### config.mk
export PLATFORM = ihp-sg13g2
export DESIGN_NAME = uart_tx_arbiter
export DESIGN_NICKNAME = d
export VERILOG_FILES = /design/src/rtl/uart_pkg.sv /design/src/rtl/uart_tx_arbiter_rr_pick.sv /design/src/rtl/uart_tx_arbiter.sv
export SDC_FILE = /design/constraint.sdc
export NUM_CORES = 1
export LEC_CHECK = 0
export BUFFER_PORTS_ARGS = -buffer_cell sg13g2_buf_2
export CORE_AREA = 20 20 133 147
export DETAILED_ROUTE_END_ITERATION = 6
export DIE_AREA = 0 0 153 167
export HOLD_SLACK_MARGIN = 0.15
export PLACE_DENSITY = 0.56
export SYNTH_ARGS = -nofsm -noshare
export SYNTH_HDL_FRONTEND = slang
export SYNTH_SLANG_ARGS = --single-unit
export TNS_END_PERCENT = 100
### constraint.sdc
create_clock -name clk_glb -period 2.5 [get_ports clk_glb]
set_input_delay 0.5 -clock clk_glb [delete_from_list [all_inputs] [get_ports clk_glb]]
set_output_delay 0.5 -clock clk_glb [all_outputs]
set_load 0.03 [all_outputs]
### src/rtl/uart_pkg.sv
// Shared definitions for the UART transmit arbiter: FSM encoding and default sizes.
package uart_pkg;

  localparam int unsigned NUM_REQ_DEF     = 4;
  localparam int unsigned WORD_LENGTH_DEF = 8;

  typedef enum logic [1:0] {
    IDLE      = 2'd0,
    ISSUE     = 2'd1,
    WAIT_DONE = 2'd2
  } arb_state_e;

endpackage

### src/rtl/uart_tx_arbiter_rr_pick.sv
// Round-robin search: first set bit of req at or above ptr, wrapping past NUM_REQ-1 to 0.
module rr_pick #(
  parameter int unsigned NUM_REQ = 4,
  parameter int unsigned IDX_W   = $clog2(NUM_REQ)
) (
  input  logic [NUM_REQ-1:0] req,
  input  logic [IDX_W-1:0]   ptr,
  output logic               found,
  output logic [IDX_W-1:0]   index
);

  logic [IDX_W-1:0] cand;

  always_comb begin
    found = 1'b0;
    index = '0;
    cand  = ptr;
    for (int k = 0; k < int'(NUM_REQ); k++) begin
      cand = IDX_W'((int'(ptr) + k) % int'(NUM_REQ));
      if (!found && req[cand]) begin
        found = 1'b1;
        index = cand;
      end
    end
  end

endmodule

### src/rtl/uart_tx_arbiter.sv
// Arbitrates NUM_REQ byte streams onto one UART transmitter, holding the
// transmitter for a whole packet (until req_last) once a requester wins.
module uart_tx_arbiter
  import uart_pkg::*;
#(
  parameter int unsigned NUM_REQ        = NUM_REQ_DEF,
  parameter int unsigned WORD_LENGTH    = WORD_LENGTH_DEF,
  parameter int unsigned TIMEOUT_CYCLES = 65536
) (
  input  logic                           clk_glb,
  input  logic                           rst_n,
  input  logic [NUM_REQ-1:0]             req_valid,
  input  logic [NUM_REQ*WORD_LENGTH-1:0] req_data,
  input  logic [NUM_REQ-1:0]             req_last,
  output logic [NUM_REQ-1:0]             req_ready,
  input  logic                           tx_ready,
  output logic                           tx_start,
  output logic [WORD_LENGTH-1:0]         tx_data,
  output logic [$clog2(NUM_REQ)-1:0]     grant_id,
  output logic                           busy,
  output logic                           err_timeout
);

  localparam int unsigned ID_W  = $clog2(NUM_REQ);
  localparam int unsigned CNT_W = (TIMEOUT_CYCLES > 1) ? $clog2(TIMEOUT_CYCLES) : 1;
  localparam logic [CNT_W-1:0] CNT_LAST = CNT_W'(TIMEOUT_CYCLES - 1);
  localparam logic [ID_W-1:0]  ID_LAST  = ID_W'(NUM_REQ - 1);

  arb_state_e             state, state_d;
  logic [WORD_LENGTH-1:0] tx_data_d;
  logic [ID_W-1:0]        grant_d;
  logic [ID_W-1:0]        rr_ptr, rr_ptr_d;
  logic                   lock, lock_d;
  logic                   last_q, last_d;
  logic [CNT_W-1:0]       tmo_cnt, tmo_d;
  logic                   tx_start_d, busy_d, err_d;

  logic [WORD_LENGTH-1:0] req_byte [NUM_REQ];
  logic [NUM_REQ-1:0]     req_mask;
  logic                   pick_found;
  logic [ID_W-1:0]        pick_idx;
  logic [ID_W-1:0]        next_ptr;

  for (genvar g = 0; g < int'(NUM_REQ); g++) begin : g_byte
    assign req_byte[g] = req_data[g*WORD_LENGTH +: WORD_LENGTH];
  end

  // While a packet lock is held only the owner (grant_id) may be selected.
  assign req_mask = lock ? (req_valid & (NUM_REQ'(1) << grant_id)) : req_valid;
  assign next_ptr = (grant_id == ID_LAST) ? '0 : grant_id + ID_W'(1);

  rr_pick #(
    .NUM_REQ (NUM_REQ),
    .IDX_W   (ID_W)
  ) u_rr_pick (
    .req   (req_mask),
    .ptr   (rr_ptr),
    .found (pick_found),
    .index (pick_idx)
  );

  // Next-state and next-register logic; req_ready is the only combinational output.
  always_comb begin
    state_d   = state;
    tx_data_d = tx_data;
    grant_d   = grant_id;
    rr_ptr_d  = rr_ptr;
    lock_d    = lock;
    last_d    = last_q;
    tmo_d     = tmo_cnt;
    err_d     = 1'b0;
    req_ready = '0;

    unique case (state)
      IDLE: begin
        if (pick_found) begin
          req_ready = NUM_REQ'(1) << pick_idx;
          tx_data_d = req_byte[pick_idx];
          last_d    = req_last[pick_idx];
          grant_d   = pick_idx;
          lock_d    = 1'b1;
          tmo_d     = '0;
          state_d   = ISSUE;
        end
      end
      ISSUE: begin
        tmo_d = tmo_cnt + CNT_W'(1);
        if (!tx_ready) begin
          state_d = WAIT_DONE;
        end else if (tmo_cnt == CNT_LAST) begin
          // Transmitter never took the byte: drop it and release the packet.
          err_d    = 1'b1;
          lock_d   = 1'b0;
          rr_ptr_d = next_ptr;
          state_d  = IDLE;
        end
      end
      WAIT_DONE: begin
        if (tx_ready) begin
          state_d = IDLE;
          if (last_q) begin
            lock_d   = 1'b0;
            rr_ptr_d = next_ptr;
          end
        end
      end
      default: state_d = IDLE;
    endcase

    tx_start_d = (state_d == ISSUE);
    busy_d     = (state_d != IDLE) || lock_d;
  end

  always_ff @(posedge clk_glb or negedge rst_n) begin
    if (!rst_n) begin
      state       <= IDLE;
      tx_start    <= 1'b0;
      tx_data     <= '0;
      grant_id    <= '0;
      busy        <= 1'b0;
      err_timeout <= 1'b0;
      rr_ptr      <= '0;
      lock        <= 1'b0;
      last_q      <= 1'b0;
      tmo_cnt     <= '0;
    end else begin
      state       <= state_d;
      tx_start    <= tx_start_d;
      tx_data     <= tx_data_d;
      grant_id    <= grant_d;
      busy        <= busy_d;
      err_timeout <= err_d;
      rr_ptr      <= rr_ptr_d;
      lock        <= lock_d;
      last_q      <= last_d;
      tmo_cnt     <= tmo_d;
    end
  end

endmodule

# After elaboration in Yosys (flattened, before gate mapping)
# Cells that the tools add are included.
# classes
addsub,5
order_cmp,6
eq_ne,10
shift,2
n_mux,46
bitwise,2
reduce_logical,14
# op_table
cell,count
one-hot mux 16 bit (2 select lines),1
2-to-1 mux 2 bit,13
2-to-1 mux 1 bit,17
adder 16 x 1 -> 16 bit (second input constant),1
binary-select mux 8 bit (select 2 bit),1
== test 16 bit (second input constant),1
2-to-1 mux 16 bit,1
2-to-1 mux 8 bit,2
less-than comparator 2 x 3 -> 1 bit (second input constant),5
2-to-1 mux 4 bit,3
binary-select mux 1 bit (select 2 bit),5
!= test 2 bit (second input constant),5
<< shifter 1 x 2 -> 4 bit (first input constant),2
one-hot mux 2 bit (3 select lines),1
nonzero test 2 bit,3
AND reduction 5 bit,1
adder 2 x 1 -> 2 bit (second input constant),2
adder 2 bit (second input constant),2
AND 4 bit,1
== test 2 x 1 -> 1 bit (second input constant),2
== test 2 bit (second input constant),2
one-hot mux 2 bit (2 select lines),1
AND reduction 2 bit,2
>= comparator 3 bit (second input constant),1
6 further kinds,10
# word_totals
regBits,35
in_bits,43
out_inout_bits,17
wordCells,95

# Logic depth before layout (Yosys ltp)
# Gate-level depths: netlist of run 1.
# depth
ltp_word,19
depth_mapped,11
mapped_depth_nobuf,7

# Hierarchy
# Synthesis of run 1 repeated with hierarchy kept, for this count alone.
# hier_totals
hier_cells,205
area_unflattened_um2,3621.5
# by_module_without_submodules
module,n_inst,cells_each,area_each_um2,seq_area_each_um2
uart_tx_arbiter,1,191,3485.4,1665.6
rr_pick,1,14,136.1,0.0

# Least setup slack after synthesis of run 1
# No wires, ideal clock.
# synth_timing
path_type,input -> output
startpoint,in req_valid[2]
endpoint,out req_ready[1]
arrival_time_ns,1.765
t_required_ns,2.000
slack_ns,0.235
path_stages,8
n_path_buf,1
cell_sequence,mux2_1 > a221oi_1 > nor3_1 > nor4_2 > and2_1 > buf_8 > nand3_1 > nor2_1
# synth_between
elab_chain_len,17
word_cells_on_any_way,27
classes_between,shift: 1; mux: 19; bitwise: 1; reduce/logical: 6
# synth_lines
element,line,rtl
"start, declared",uart_tx_arbiter.sv:12,"input logic [NUM_REQ-1:0] req_valid,"
AND 4 bit,uart_tx_arbiter.sv:49,assign req_mask = lock ? (req_valid & (NUM_REQ'(1) << grant_id)) : req_valid;
2-to-1 mux 4 bit *,uart_tx_arbiter.sv:49,
binary-select mux 1 bit (select 2 bit),uart_tx_arbiter_rr_pick.sv:20,if (!found && req[cand]) begin
2-to-1 mux 1 bit (not written as such),uart_tx_arbiter_rr_pick.sv:20,
2-to-1 mux 1 bit,uart_tx_arbiter_rr_pick.sv:20,
zero test 1 bit,uart_tx_arbiter_rr_pick.sv:20,
logical AND 1 bit,uart_tx_arbiter_rr_pick.sv:20,
2-to-1 mux 1 bit,uart_tx_arbiter_rr_pick.sv:20,
zero test 1 bit,uart_tx_arbiter_rr_pick.sv:20,
logical AND 1 bit,uart_tx_arbiter_rr_pick.sv:20,
2-to-1 mux 1 bit,uart_tx_arbiter_rr_pick.sv:20,
zero test 1 bit,uart_tx_arbiter_rr_pick.sv:20,
logical AND 1 bit,uart_tx_arbiter_rr_pick.sv:20,
2-to-1 mux 2 bit,uart_tx_arbiter_rr_pick.sv:20,
<< shifter 1 x 2 -> 4 bit,uart_tx_arbiter.sv:77,req_ready = NUM_REQ'(1) << pick_idx;
2-to-1 mux 4 bit *,uart_tx_arbiter.sv:76,if (pick_found) begin
2-to-1 mux 4 bit *,uart_tx_arbiter.sv:74,unique case (state)
"end, declared",uart_tx_arbiter.sv:15,"output logic [NUM_REQ-1:0] req_ready,"
# Every way passes the cells marked *; elsewhere a longest branch is shown, timed or not. The select of a mux whose other input is x is not followed.

# Worst setup path after layout of run 1
# layout_timing
startpoint,in req_valid[2]
endpoint,out req_ready[3]
# The elaborated chain is that of the path after synthesis.

==> run summary, run 1 <==
=======================================================================================
Result of the run                                                             completed
Core region area                                                            0.0136 mm^2
Area of the die                                                             0.0256 mm^2
Worst setup path class                                                           in2out
Clk pwr share                                                                      9.6%
Area delta synth->final                                                           13.2%
Tap Cells                                                                             0
Setup TNS after final layout                                                       0 ns
Master of the slowest instance on the critical path                        sg13g2_a221oi_1
Width of the die                                                                 153 um
Number of placed instances with taps included                                       414
Starting utilization of the core area                                             35.3%
Largest incremental delay on the critical path                                  0.21 ns
Number of violations reported at the end of detailed-routing iteration 0            112
# DRC                                                                                 0
Max VDD drop                                                                    7.82 mV
Post-synthesis instance area                                               0.00481 mm^2
Crit path max fanout                                                                  7
Lkg Pwr                                                                          529 nW
Total of hold buffers inserted after clock tree synthesis                             0
Number of synthesized register bits                                                  34
Number of max-capacitance violations reported                                         0
Global-route wire length before repair                                         17400 um
Worst Path Required                                                             2.00 ns
Number of antenna violations at the first check in global routing                     0
Rows                                                                                 32
Post-Syn Nets                                                                       385
Net Sw Frac                                                                       41.3%
# H-tree levels                                                                       3
Sort of element at the start of the critical path                            input port
Setup Skew                                                                   0.00661 ns
PwrDens                                                                     516 mW/mm^2
Antenna Diode Count                                                                   0
Num CTS Buffers                                                                       9
Net switching component of the power                                            1.16 mW
Count of placed standard cells in the final layout, fillers left out                430
Detailed-router iteration count before antenna repair                                 5
Max Slew Vio Count                                                                    0
Via-to-Cell Ratio                                                                  6.31
Hold_ws                                                                        0.289 ns
Overall routing resource usage                                                    5.86%
Clock tree from TritonCTS                                                          done
Routed wire length                                                             10700 um
Sequential element share of the synthesized area                                  34.6%
Yosys warning count                                                                   1
Number of library cell types mapped by synthesis                                     36
I/O Buffers                                                                          59
Pins over their fanout limit                                                          0
WL/cell                                                                         25.0 um
Internal Pwr Total                                                              1.65 mW
Number of primary I/O pins                                                           60
Number of cells produced by synthesis                                               342
Worst slew slack as a fraction of its limit                                       88.6%
CTS clock-pin slew for the worst setup and hold paths                           0.04 ns
Final Worst Setup Slack                                                        0.168 ns
Clock insertion delay at the later pin of the skew report                       0.22 ns
Final hold vios                                                                       0
CTS Buffer Depth                                                                      2
Placer's final routability congestion estimate                                    0.569
Logic pwr share                                                                   53.0%
Transition time at the pin with the least slew margin                          0.285 ns
Share of final-layout standard cells stronger than drive strength 1               17.4%
Count of filler cells inserted in the layout                                        905
Vias after detailed routing                                                        2714
Share of the synthesized area in the top cell type                                34.6%
Setup Viol. Count Final                                                               0
Tightest Hold Check Type                                                        reg2reg
Cells along the critical path                                              buf_2 -> buf_1 -> nor2b_1 -> a221oi_1 -> nor3_1 -> nor4_2 -> and2_1 -> and2_1 -> and3_1 -> buf_2
Placed wire-length estimate                                                     8680 um
Antenna Nets Post-Route                                                               0
Main area contributors after synthesis                                     sg13g2_dfrbpq_1 35%, sg13g2_o21ai_1 10%, sg13g2_a221oi_1 7.2%
Dominant cell type by area after synthesis                                 sg13g2_dfrbpq_1
Timing-limited maximum frequency                                              0.429 GHz
Setup Slack @ Placement                                                        0.159 ns
Grt total ovfl                                                                        0
Chip height                                                                      167 um
Total power consumption of the routed design                                    2.81 mW
Clock sinks                                                                          34
Root buffer cell                                                           sg13g2_buf_4
Reg power frac                                                                    37.5%
RSZ-0062 raised after global routing                                                 no
Maximum number of pins on one net before global-route repair                          9
Avg Cell Area, Syn                                                            14.1 um^2
Arrival time at the worst endpoint                                              1.83 ns
Number of global-route vias before repair                                          2804
Final critical path time including I/O delays and setup                         2.33 ns
Endpoint kind of the worst setup timing path                                 output pin
Share of the cycle needed by the critical path after routing                      93.3%
# nets final                                                                        469
=======================================================================================
==> layout by cell type (no fill, tap or decap), types with 5 or more instances in the layout <==
| cell | n |
|---|---|
| sg13g2_a21o_1 | 7 |
| sg13g2_a21oi_1 | 17 |
| sg13g2_a221oi_1 | 24 |
| sg13g2_a22oi_1 | 11 |
| sg13g2_and2_1 | 36 |
| sg13g2_buf_1 | 38 |
| sg13g2_buf_2 | 60 |
| sg13g2_buf_4 | 9 |
| sg13g2_dfrbpq_1 | 34 |
| sg13g2_inv_1 | 27 |
| sg13g2_mux2_1 | 5 |
| sg13g2_nand2_1 | 24 |
| sg13g2_nand2b_1 | 6 |
| sg13g2_nand3_1 | 19 |
| sg13g2_nor2_1 | 12 |
| sg13g2_nor2b_1 | 7 |
| sg13g2_o21ai_1 | 55 |
| sg13g2_or4_1 | 10 |
==> worst paths after layout <==
path	from	depth (start not counted)	end	slack (ns)
max reg2reg	rr_ptr[0]$_DFFE_PN0P_	11	tx_data[6]$_DFFE_PN0P_	0.57
max in group asynchronous	rst_n	3	tmo_cnt[9]$_DFFE_PN0P_	1.57
min reg2reg	tx_data[4]$_DFFE_PN0P_	2	tx_data[4]$_DFFE_PN0P_	0.29
min in group asynchronous	rst_n	1	grant_id[1]$_DFFE_PN0P_	0.48
min	tx_data[4]$_DFFE_PN0P_	2	tx_data[4]$_DFFE_PN0P_	0.29
max	req_valid[2]	10	req_ready[3]	0.17
==> cells by family (layout without fill, tap and decap cells) <==
group	after synthesis	in the layout	share of synthesized area, %
AOI/OAI and AO/OA	115	115	25.5
xor gates and xnor gates	3	3	0.905
buffers and inverters	47	135	9.81
DFF	34	34	34.6
muxes	5	5	1.89
and+or+nand+nor	138	138	27.3
==> cells in the mapped netlist, drive strengths merged <==
master,instances
o21ai,55
a21oi,18
xnor2,2
dfrbpq,34
and4,4
and2,37
mux2,5
nand2b,6
a221oi,24
inv,22
or3,1
or2,3
nand4,3
a21o,7
or4,10
xor2,1
nand2,24
buf,25
nor4,2
and3,2
a22oi,11
nand3b,2
nor2b,8
nand3,19
nor3,5
nor2,12
==> cell type report <==
cell class                      count  area [um^2]  share of cell area, %
Multi-Input combinational cell    261         2670                   49.1
Sequential cell                    34         1670                   30.6
Timing Repair Buffer               98          820                   15.1
Clock buffer                        9          131                   2.40
Inverter                           22          125                   2.30
Clock inverter                      6         32.7                  0.600
==> registers in the layout, indices dropped and copies added (netlist names), 2 cells and up <==
register	count
grant_id	2
rr_ptr	2
tmo_cnt	16
tx_data	8
==> routing by layer <==
metal | wire length [um] | track usage [%] | vias to the layer above
Metal4 | 167 | 0 | 0
Metal1 | - | - | 1441
Metal5 | 0 | 0 | -
Metal3 | 5180 | 9.72 | 31
Metal2 | 5380 | 14.3 | 1242
==> metrics by stage <==
step | util (%) | area [um^2]
6_report | 39.9 | 5450
5_1_grt | 39.9 | 5450
4_1_cts | 39.9 | 5440
3_5_place_dp | 38.7 | 5270
3_3_place_gp | 38.7 | 5270
2_1_floorplan | - | 4810
==> critical path, delay by kind of cell <==
kind / cells / cell delay [ns]
AO/OA/AOI/OAI: 1 / 0.21
buffers and inverters: 3 / 0.30
AND/OR/NAND/NOR: 6 / 0.83
==> repair_timing <==
action,CTS,global route
setup endpoints to repair,0,3
gates resized for setup,0,1
setup buffers,0,1
==> power by group through the flow <==
stage,logic [mW],registers (mW),clock network [mW]
2_1_floorplan,1.12,1.11,0
3_3_place_gp,1.46,1.06,0
3_5_place_dp,1.48,1.06,0
4_1_cts,1.48,1.05,0.279
5_1_grt,1.66,1.07,0.299
6_report,1.49,1.05,0.269
Power figures use the tool's default switching activity.
==> run 2: changes to the inputs <==
--- a/config.mk
+++ b/config.mk
@@ -5,12 +5,13 @@
 export SDC_FILE = /design/constraint.sdc
 export NUM_CORES = 1
 export LEC_CHECK = 0
+export ABC_CLOCK_PERIOD_IN_PS = 2500
 export BUFFER_PORTS_ARGS = -buffer_cell sg13g2_buf_2
-export CORE_AREA = 20 20 133 147
+export CORE_AREA = 20 20 111 123
 export DETAILED_ROUTE_END_ITERATION = 6
-export DIE_AREA = 0 0 153 167
+export DIE_AREA = 0 0 131 143
 export HOLD_SLACK_MARGIN = 0.15
-export PLACE_DENSITY = 0.56
+export PLACE_DENSITY = 0.8
 export SYNTH_ARGS = -nofsm -noshare
 export SYNTH_HDL_FRONTEND = slang
 export SYNTH_SLANG_ARGS = --single-unit
==> constraint.sdc (replaced) <==
create_clock -name clk_glb -period 2.5 [get_ports clk_glb]
set_input_delay 0.25 -clock clk_glb [delete_from_list [all_inputs] [get_ports clk_glb]]
set_output_delay 0.25 -clock clk_glb [all_outputs]
set_load 0.03 [all_outputs]
==> run 2 against run 1 <==
Net effect: clock power rose by 2%; core utilization rose by 21 points; sequential power about the same; non-clock buffer count is 3 lower; first-iteration DRC count grew 140%; via count is 0.29% higher; global-route usage grew 1.8 points; critical endpoint unchanged; largest cell class unchanged.
==> run summary, run 2 (synthesis gave the netlist of run 1 again) <==
=======================================================================================
Detailed-router iteration count before antenna repair                                 4   was 5
Max Slew Vio Count                                                                    0   unchanged
Share of final-layout standard cells stronger than drive strength 1               17.3%   was 17.4%
Endpoint kind of the worst setup timing path                                 output pin   unchanged
Transition time at the pin with the least slew margin                          0.288 ns   was 0.285 ns
Clk pwr share                                                                      9.9%   was 9.6%
Final hold vios                                                                       0   unchanged
# H-tree levels                                                                       3   unchanged
Clock tree from TritonCTS                                                          done   unchanged
Highest-count cells in the layout ignoring fill and taps                   59 x sg13g2_buf_2, 55 x sg13g2_o21ai_1, 36 x sg13g2_and2_1, 36 x sg13g2_buf_1, 34 x sg13g2_dfrbpq_1   was 60 x sg13g2_buf_2, 55 x sg13g2_o21ai_1, 38 x sg13g2_buf_1
Timing-limited maximum frequency                                              0.468 GHz   was 0.429 GHz
Clock insertion delay at the later pin of the skew report                       0.22 ns   about the same
Master of the slowest instance on the critical path                        sg13g2_dfrbpq_1   was sg13g2_a221oi_1
Core utilization of the finished layout                                           60.8%   was 39.9%
Starting utilization of the core area                                             53.9%   was 35.3%
# DRC                                                                                 0   unchanged
Core region area                                                           0.00892 mm^2   was 0.0136 mm^2
Chip height                                                                      143 um   was 167 um
Num CTS Buffers                                                                       9   unchanged
Sort of element at the start of the critical path                                  flop   was input port
Most common library cell in the layout ignoring fill and taps              sg13g2_buf_2   unchanged
Final critical path time including I/O delays and setup                         2.14 ns   was 2.33 ns
WL/cell                                                                         23.3 um   was 25.0 um
Total of hold buffers inserted after clock tree synthesis                             0   unchanged
Max VDD drop                                                                    5.96 mV   was 7.82 mV
FF-to-FF setup slack                                                            0.55 ns   was 0.57 ns
Clock sinks                                                                          34   unchanged
Net Sw Frac                                                                       41.0%   was 41.3%
Crit path max fanout                                                                  7   unchanged
Number of cells on the worst reg-to-reg path                                         11   unchanged
Rows                                                                                 26   was 32
Number of global-route vias before repair                                          2757   was 2804
PwrDens                                                                     513 mW/mm^2   was 516 mW/mm^2
Share of the cycle needed by the critical path after routing                      85.6%   was 93.3%
Overall routing resource usage                                                    7.64%   was 5.86%
R2R Path Start                                                             grant_id[0]$_DFFE_PN0P_   was rr_ptr[0]$_DFFE_PN0P_
Reg power frac                                                                    37.8%   was 37.5%
Number of antenna violations at the first check in global routing                     0   unchanged
Post-CTS Setup Bufs                                                                   0   unchanged
Pins over their fanout limit                                                          0   unchanged
Area of the die                                                             0.0187 mm^2   was 0.0256 mm^2
Placer's final routability congestion estimate                                    0.573   was 0.569
Via-to-Cell Ratio                                                                  6.37   was 6.31
Placed wire-length estimate                                                     7870 um   was 8680 um
Number of primary I/O pins                                                           60   unchanged
Setup Viol. Count Final                                                               0   unchanged
CP endpoint                                                                req_ready[3]   unchanged
Result of the run                                                             completed   unchanged
Internal Pwr Total                                                              1.64 mW   was 1.65 mW
Global-route wire length before repair                                         16400 um   was 17400 um
Routed wire length                                                              9960 um   was 10700 um
Number of violations reported at the end of detailed-routing iteration 0            270   was 112
Crit path from                                                             grant_id[0]$_DFFE_PN0P_   was req_valid[2]
Maximum number of pins on one net before global-route repair                          9   unchanged
Setup TNS after final layout                                                       0 ns   unchanged
RSZ-0062 raised after global routing                                                 no   unchanged
Area delta synth->final                                                           12.7%   was 13.2%
Number of max-capacitance violations reported                                         0   unchanged
Setup Skew                                                                   0.00335 ns   was 0.00661 ns
Largest register FFs                                                                 16   unchanged
Worst Path Required                                                             2.25 ns   was 2.00 ns
Root buffer cell                                                           sg13g2_buf_4   unchanged
Tap Cells                                                                             0   unchanged
Grt total ovfl                                                                        0   unchanged
Vias after detailed routing                                                        2722   was 2714
Arrival time at the worst endpoint                                              1.89 ns   was 1.83 ns
CTS Buffer Depth                                                                      2   unchanged
Tightest Hold Check Type                                                         in2reg   was reg2reg
Largest incremental delay on the critical path                                  0.21 ns   about the same
Capture instance of the worst register-to-register path                    tx_data[4]$_DFFE_PN0P_   was tx_data[6]$_DFFE_PN0P_
Worst setup path class                                                          reg2out   was in2out
I/O Buffers                                                                          59   unchanged
Cells along the critical path                                              buf_1 -> buf_1 -> mux2_1 -> a22oi_1 -> and2_2 -> nor4_2 -> and2_1 -> and2_1 -> and3_1 -> buf_2   was buf_2 -> buf_1 -> nor2b_1 -> a221oi_1 -> nor3_1 -> nor4_2 -> and2_1 -> and2_1 -> and3_1 -> buf_2
Antenna Diode Count                                                                   0   unchanged
Antenna Nets Post-Route                                                               0   unchanged
Net switching component of the power                                            1.14 mW   was 1.16 mW
Width of the die                                                                 131 um   was 153 um
Worst slew slack as a fraction of its limit                                       88.5%   was 88.6%
Post-CTS sizing                                                                       0   unchanged
Lkg Pwr                                                                          244 nW   was 529 nW
Largest registers in the final layout                                      tmo_cnt: 16 flops, tx_data: 8 flops   unchanged
Reg with most FFs                                                               tmo_cnt   unchanged
# nets final                                                                        466   was 469
CTS clock-pin slew for the worst setup and hold paths                           0.04 ns   about the same
Logic pwr share                                                                   52.4%   was 53.0%
=======================================================================================
run 2: changes by cell type in the layout (fill, tap and decap cells not counted), sizes merged:
cell	delta
buf	-3
run 2: worst min path at each step:
stage | from | end | slack, ns | depth (start not counted)
2_1_floorplan | tmo_cnt[8]$_DFFE_PN0P_ | tmo_cnt[8]$_DFFE_PN0P_ | 0.27 | 1
3_3_place_gp | tx_data[6]$_DFFE_PN0P_ | tx_data[6]$_DFFE_PN0P_ | 0.27 | 2
3_5_place_dp | tx_data[5]$_DFFE_PN0P_ | tx_data[5]$_DFFE_PN0P_ | 0.28 | 2
4_1_cts | tx_ready | state[1]$_DFF_PN0_ | 0.17 | 2
5_1_grt | tx_ready | state[1]$_DFF_PN0_ | 0.17 | 2
6_report | tx_ready | state[1]$_DFF_PN0_ | 0.18 | 2
run 2: final cells by class:
class,count,area [um^2]
clock buffers,9,131
fillers,494,3490
flip-flops and latches,34,1670
inverters,22,125
repair buffers,95,797
multi-input cells,261,2670
clock inverters,6,32.7
run 2: layer usage:
metal   vias up  global-route usage [%]  wire [um]
Metal5        -                       0          0
Metal4        0                   0.208        541
Metal3      103                    12.1       4600
Metal2     1190                    19.4       4830
Metal1     1429                       -          -
run 2: worst max-delay path, delay by kind of cell (launching register included):
kind | cells | cell delay, ns
buf+inv | 3 | 0.45
flops | 1 | 0.21
compound gates | 1 | 0.09
mux | 1 | 0.14
simple gates | 5 | 0.77
run 2: power by group through the flow:
| stage | logic (mW) | clock network, mW | registers, mW |
|---|---|---|---|
| 3_3_place_gp | 1.42 | 0 | 1.06 |
| 5_1_grt | 1.61 | 0.302 | 1.06 |
| 6_report | 1.46 | 0.275 | 1.05 |
| 2_1_floorplan | 1.12 | 0 | 1.11 |
| 3_5_place_dp | 1.44 | 0 | 1.06 |
| 4_1_cts | 1.45 | 0.280 | 1.05 |
run 2: per-stage QoR:
step           hold WS, ns  cells  setup slack (ns)  total power [mW]  cell area, um^2
2_1_floorplan        0.272    342             0.548              2.24             4810
3_3_place_gp         0.273    412             0.657              2.47             5260
3_5_place_dp         0.279    412             0.568              2.50             5260
4_1_cts              0.174    427             0.377              2.78             5420
5_1_grt              0.174    427             0.218              2.98             5420
6_report             0.185    427             0.361              2.78             5420
==> run 3: changes to the inputs <==
--- a/config.mk
+++ b/config.mk
@@ -7,11 +7,11 @@
 export LEC_CHECK = 0
 export ABC_CLOCK_PERIOD_IN_PS = 2500
 export BUFFER_PORTS_ARGS = -buffer_cell sg13g2_buf_2
-export CORE_AREA = 20 20 111 123
+export CORE_AREA = 20 20 111 204
 export DETAILED_ROUTE_END_ITERATION = 6
-export DIE_AREA = 0 0 131 143
+export DIE_AREA = 0 0 131 224
 export HOLD_SLACK_MARGIN = 0.15
-export PLACE_DENSITY = 0.8
+export PLACE_DENSITY = 0.49
 export SYNTH_ARGS = -nofsm -noshare
 export SYNTH_HDL_FRONTEND = slang
 export SYNTH_SLANG_ARGS = --single-unit
==> run 3 against run 2 <==
Net effect: worst setup slack better by 0.040 ns; register-to-register slack better by 0.06 ns; critical endpoint is now req_ready[2]; via count is 1.7% lower; wire length is 13% higher; clock skew is 0.0011 ns lower; non-clock buffer count is 1 higher; hold slack better by 0.064 ns; combinational power hardly changed.
==> run summary, run 3 (synthesis gave the netlist of run 1 again) <==
=======================================================================================
Number of global-route vias before repair                                          2727   was 2757
Post-CTS sizing                                                                       0   unchanged
Lkg Pwr                                                                          677 nW   was 244 nW
Detail Route Metal4 WL                                                           181 um   was 541 um
Clock tree from TritonCTS                                                          done   unchanged
WL/cell                                                                         26.3 um   was 23.3 um
Vias after detailed routing                                                        2676   was 2722
Arrival time at the worst endpoint                                              1.85 ns   was 1.89 ns
Final hold vios                                                                       0   unchanged
Placer's final routability congestion estimate                                    0.528   was 0.573
Final critical path time including I/O delays and setup                         2.10 ns   was 2.14 ns
Tap Cells                                                                             0   unchanged
# DRC                                                                                 0   unchanged
Setup Skew                                                                   0.00224 ns   was 0.00335 ns
Capture instance of the worst register-to-register path                    tx_data[1]$_DFFE_PN0P_   was tx_data[4]$_DFFE_PN0P_
Core utilization of the finished layout                                           34.2%   was 60.8%
I/O Buffers                                                                          59   unchanged
R2R Path Start                                                             grant_id[0]$_DFFE_PN0P_   unchanged
Routed Metal2 length                                                            6620 um   was 4830 um
Number of max-capacitance violations reported                                         0   unchanged
Core region area                                                            0.0161 mm^2   was 0.00892 mm^2
Root buffer cell                                                           sg13g2_buf_8   was sg13g2_buf_4
Largest registers in the final layout                                      tmo_cnt: 16 flops, tx_data: 8 flops   unchanged
Reg with most FFs                                                               tmo_cnt   unchanged
Transition time at the pin with the least slew margin                          0.245 ns   was 0.288 ns
Setup Slack @ Placement                                                        0.571 ns   was 0.568 ns
Num CTS Buffers                                                                       9   unchanged
Starting utilization of the core area                                             29.8%   was 53.9%
Maximum number of pins on one net before global-route repair                          9   unchanged
Pins over their fanout limit                                                          0   unchanged
Clock sinks                                                                          34   unchanged
DR WL Metal3                                                                    4440 um   was 4600 um
Max VDD drop                                                                    3.63 mV   was 5.96 mV
PwrDens                                                                     536 mW/mm^2   was 513 mW/mm^2
Width of the die                                                                 131 um   unchanged
RSZ-0062 raised after global routing                                                 no   unchanged
Worst slew slack as a fraction of its limit                                       90.2%   was 88.5%
Post-CTS Setup Bufs                                                                   0   unchanged
Sort of element at the start of the critical path                                  flop   unchanged
Max Slew Vio Count                                                                    0   unchanged
Area of the die                                                             0.0293 mm^2   was 0.0187 mm^2
Worst Path Required                                                             2.25 ns   about the same
Worst Hold End                                                             state[1]$_DFF_PN0_   unchanged
Antenna Nets Post-Route                                                               0   unchanged
# H-tree levels                                                                       3   unchanged
Hold wc startpoint                                                             tx_ready   unchanged
CTS clock-pin slew for the worst setup and hold paths                           0.03 ns   was 0.04 ns
Share of the cycle needed by the critical path after routing                      84.0%   was 85.6%
Largest register FFs                                                                 16   unchanged
Detailed-router iteration count before antenna repair                                 4   unchanged
FF-to-FF setup slack                                                            0.61 ns   was 0.55 ns
Endpoint kind of the worst setup timing path                                 output pin   unchanged
Timing-limited maximum frequency                                              0.476 GHz   was 0.468 GHz
Grt total ovfl                                                                        0   unchanged
Number of primary I/O pins                                                           60   unchanged
Final Worst Setup Slack                                                        0.401 ns   was 0.361 ns
Overall routing resource usage                                                    5.41%   was 7.64%
Result of the run                                                             completed   unchanged
Setup Viol. Count Final                                                               0   unchanged
Worst setup path class                                                          reg2out   unchanged
Setup TNS after final layout                                                       0 ns   unchanged
Number of placed instances with taps included                                       413   was 412
Routed wire length                                                             11200 um   was 9960 um
Antenna Diode Count                                                                   0   unchanged
Global-route wire length before repair                                         17700 um   was 16400 um
Clock insertion delay at the later pin of the skew report                       0.17 ns   was 0.22 ns
Via-to-Cell Ratio                                                                  6.25   was 6.37
Rows                                                                                 47   was 26
Hold path depth                                                                       2   unchanged
Number of violations reported at the end of detailed-routing iteration 0            138   was 270
Crit path max fanout                                                                  6   was 7
Most common library cell in the layout ignoring fill and taps              sg13g2_buf_2   unchanged
Chip height                                                                      224 um   was 143 um
Highest-count cells in the layout ignoring fill and taps                   59 x sg13g2_buf_2, 55 x sg13g2_o21ai_1, 37 x sg13g2_buf_1   was 59 x sg13g2_buf_2, 55 x sg13g2_o21ai_1, 36 x sg13g2_and2_1, 36 x sg13g2_buf_1, 34 x sg13g2_dfrbpq_1
Share of final-layout standard cells stronger than drive strength 1               17.3%   about the same
CTS Buffer Depth                                                                      2   unchanged
Tightest Hold Check Type                                                         in2reg   unchanged
Total of hold buffers inserted after clock tree synthesis                             0   unchanged
Placed wire-length estimate                                                     9390 um   was 7870 um
# nets final                                                                        467   was 466
Area delta synth->final                                                           14.6%   was 12.7%
Count of placed standard cells in the final layout, fillers left out                428   was 427
Number of cells on the worst reg-to-reg path                                         10   was 11
Number of antenna violations at the first check in global routing                     0   unchanged
=======================================================================================
[run 3: changes by cell type in the layout (fill, tap and decap cells not counted)]
| cell | before | now |
|---|---|---|
| sg13g2_buf_8 | 0 | 9 |
| sg13g2_buf_4 | 9 | 0 |
| sg13g2_buf_1 | 36 | 37 |
[run 3: per-stage QoR]
stage          hold WS (ns)  total power [mW]  area (um^2)
6_report              0.248              2.95         5510
5_1_grt               0.253              3.19         5510
4_1_cts               0.242              2.98         5510
3_5_place_dp          0.277              2.55         5270
3_3_place_gp          0.277              2.54         5270
2_1_floorplan         0.272              2.24         4810
[run 3: area by class of cell]
class,instances,area (um^2)
sequential,34,1670
inverter,22,125
clock inverter,6,32.7
multi-input combinational,261,2670
timing repair buffer,96,804
clock buffer,9,212
fill,1118,10600
[run 3: worst max-delay path by stage]
stage | from | end | slack, ns | cells after the start
3_5_place_dp | req_valid[2] | req_ready[2] | 0.57 | 10
4_1_cts | rr_ptr[0]$_DFFE_PN0P_ | req_ready[2] | 0.39 | 9
3_3_place_gp | req_valid[2] | req_ready[1] | 0.59 | 10
6_report | rr_ptr[0]$_DFFE_PN0P_ | req_ready[2] | 0.40 | 9
2_1_floorplan | grant_id[0]$_DFFE_PN0P_ | req_ready[2] | 0.55 | 8
5_1_grt | rr_ptr[0]$_DFFE_PN0P_ | req_ready[2] | 0.20 | 9
[run 3: routing by layer]
layer	vias to the layer above	track usage, %	share of wire, %
Metal1	1437	-	-
Metal2	1195	15.1	59
Metal3	44	7.49	39
Metal4	0	0	1.6
Metal5	-	0	0
[run 3: where the power goes]
group | switching (mW) | internal, mW | total (mW)
Clock | 0.154 | 0.271 | 0.425
Combinational | 0.921 | 0.546 | 1.47
Sequential | 0.0986 | 0.962 | 1.06
[run 3: worst max-delay path, stage by stage, from the launching register on]
cell             delay [ns]
sg13g2_dfrbpq_1        0.23
sg13g2_buf_1           0.17
sg13g2_mux2_1          0.19
sg13g2_a221oi_1        0.24
sg13g2_and2_1          0.14
sg13g2_a22oi_1         0.10
sg13g2_nand2b_1        0.15
sg13g2_and2_1          0.12
sg13g2_nor4_1          0.17
sg13g2_buf_2           0.17
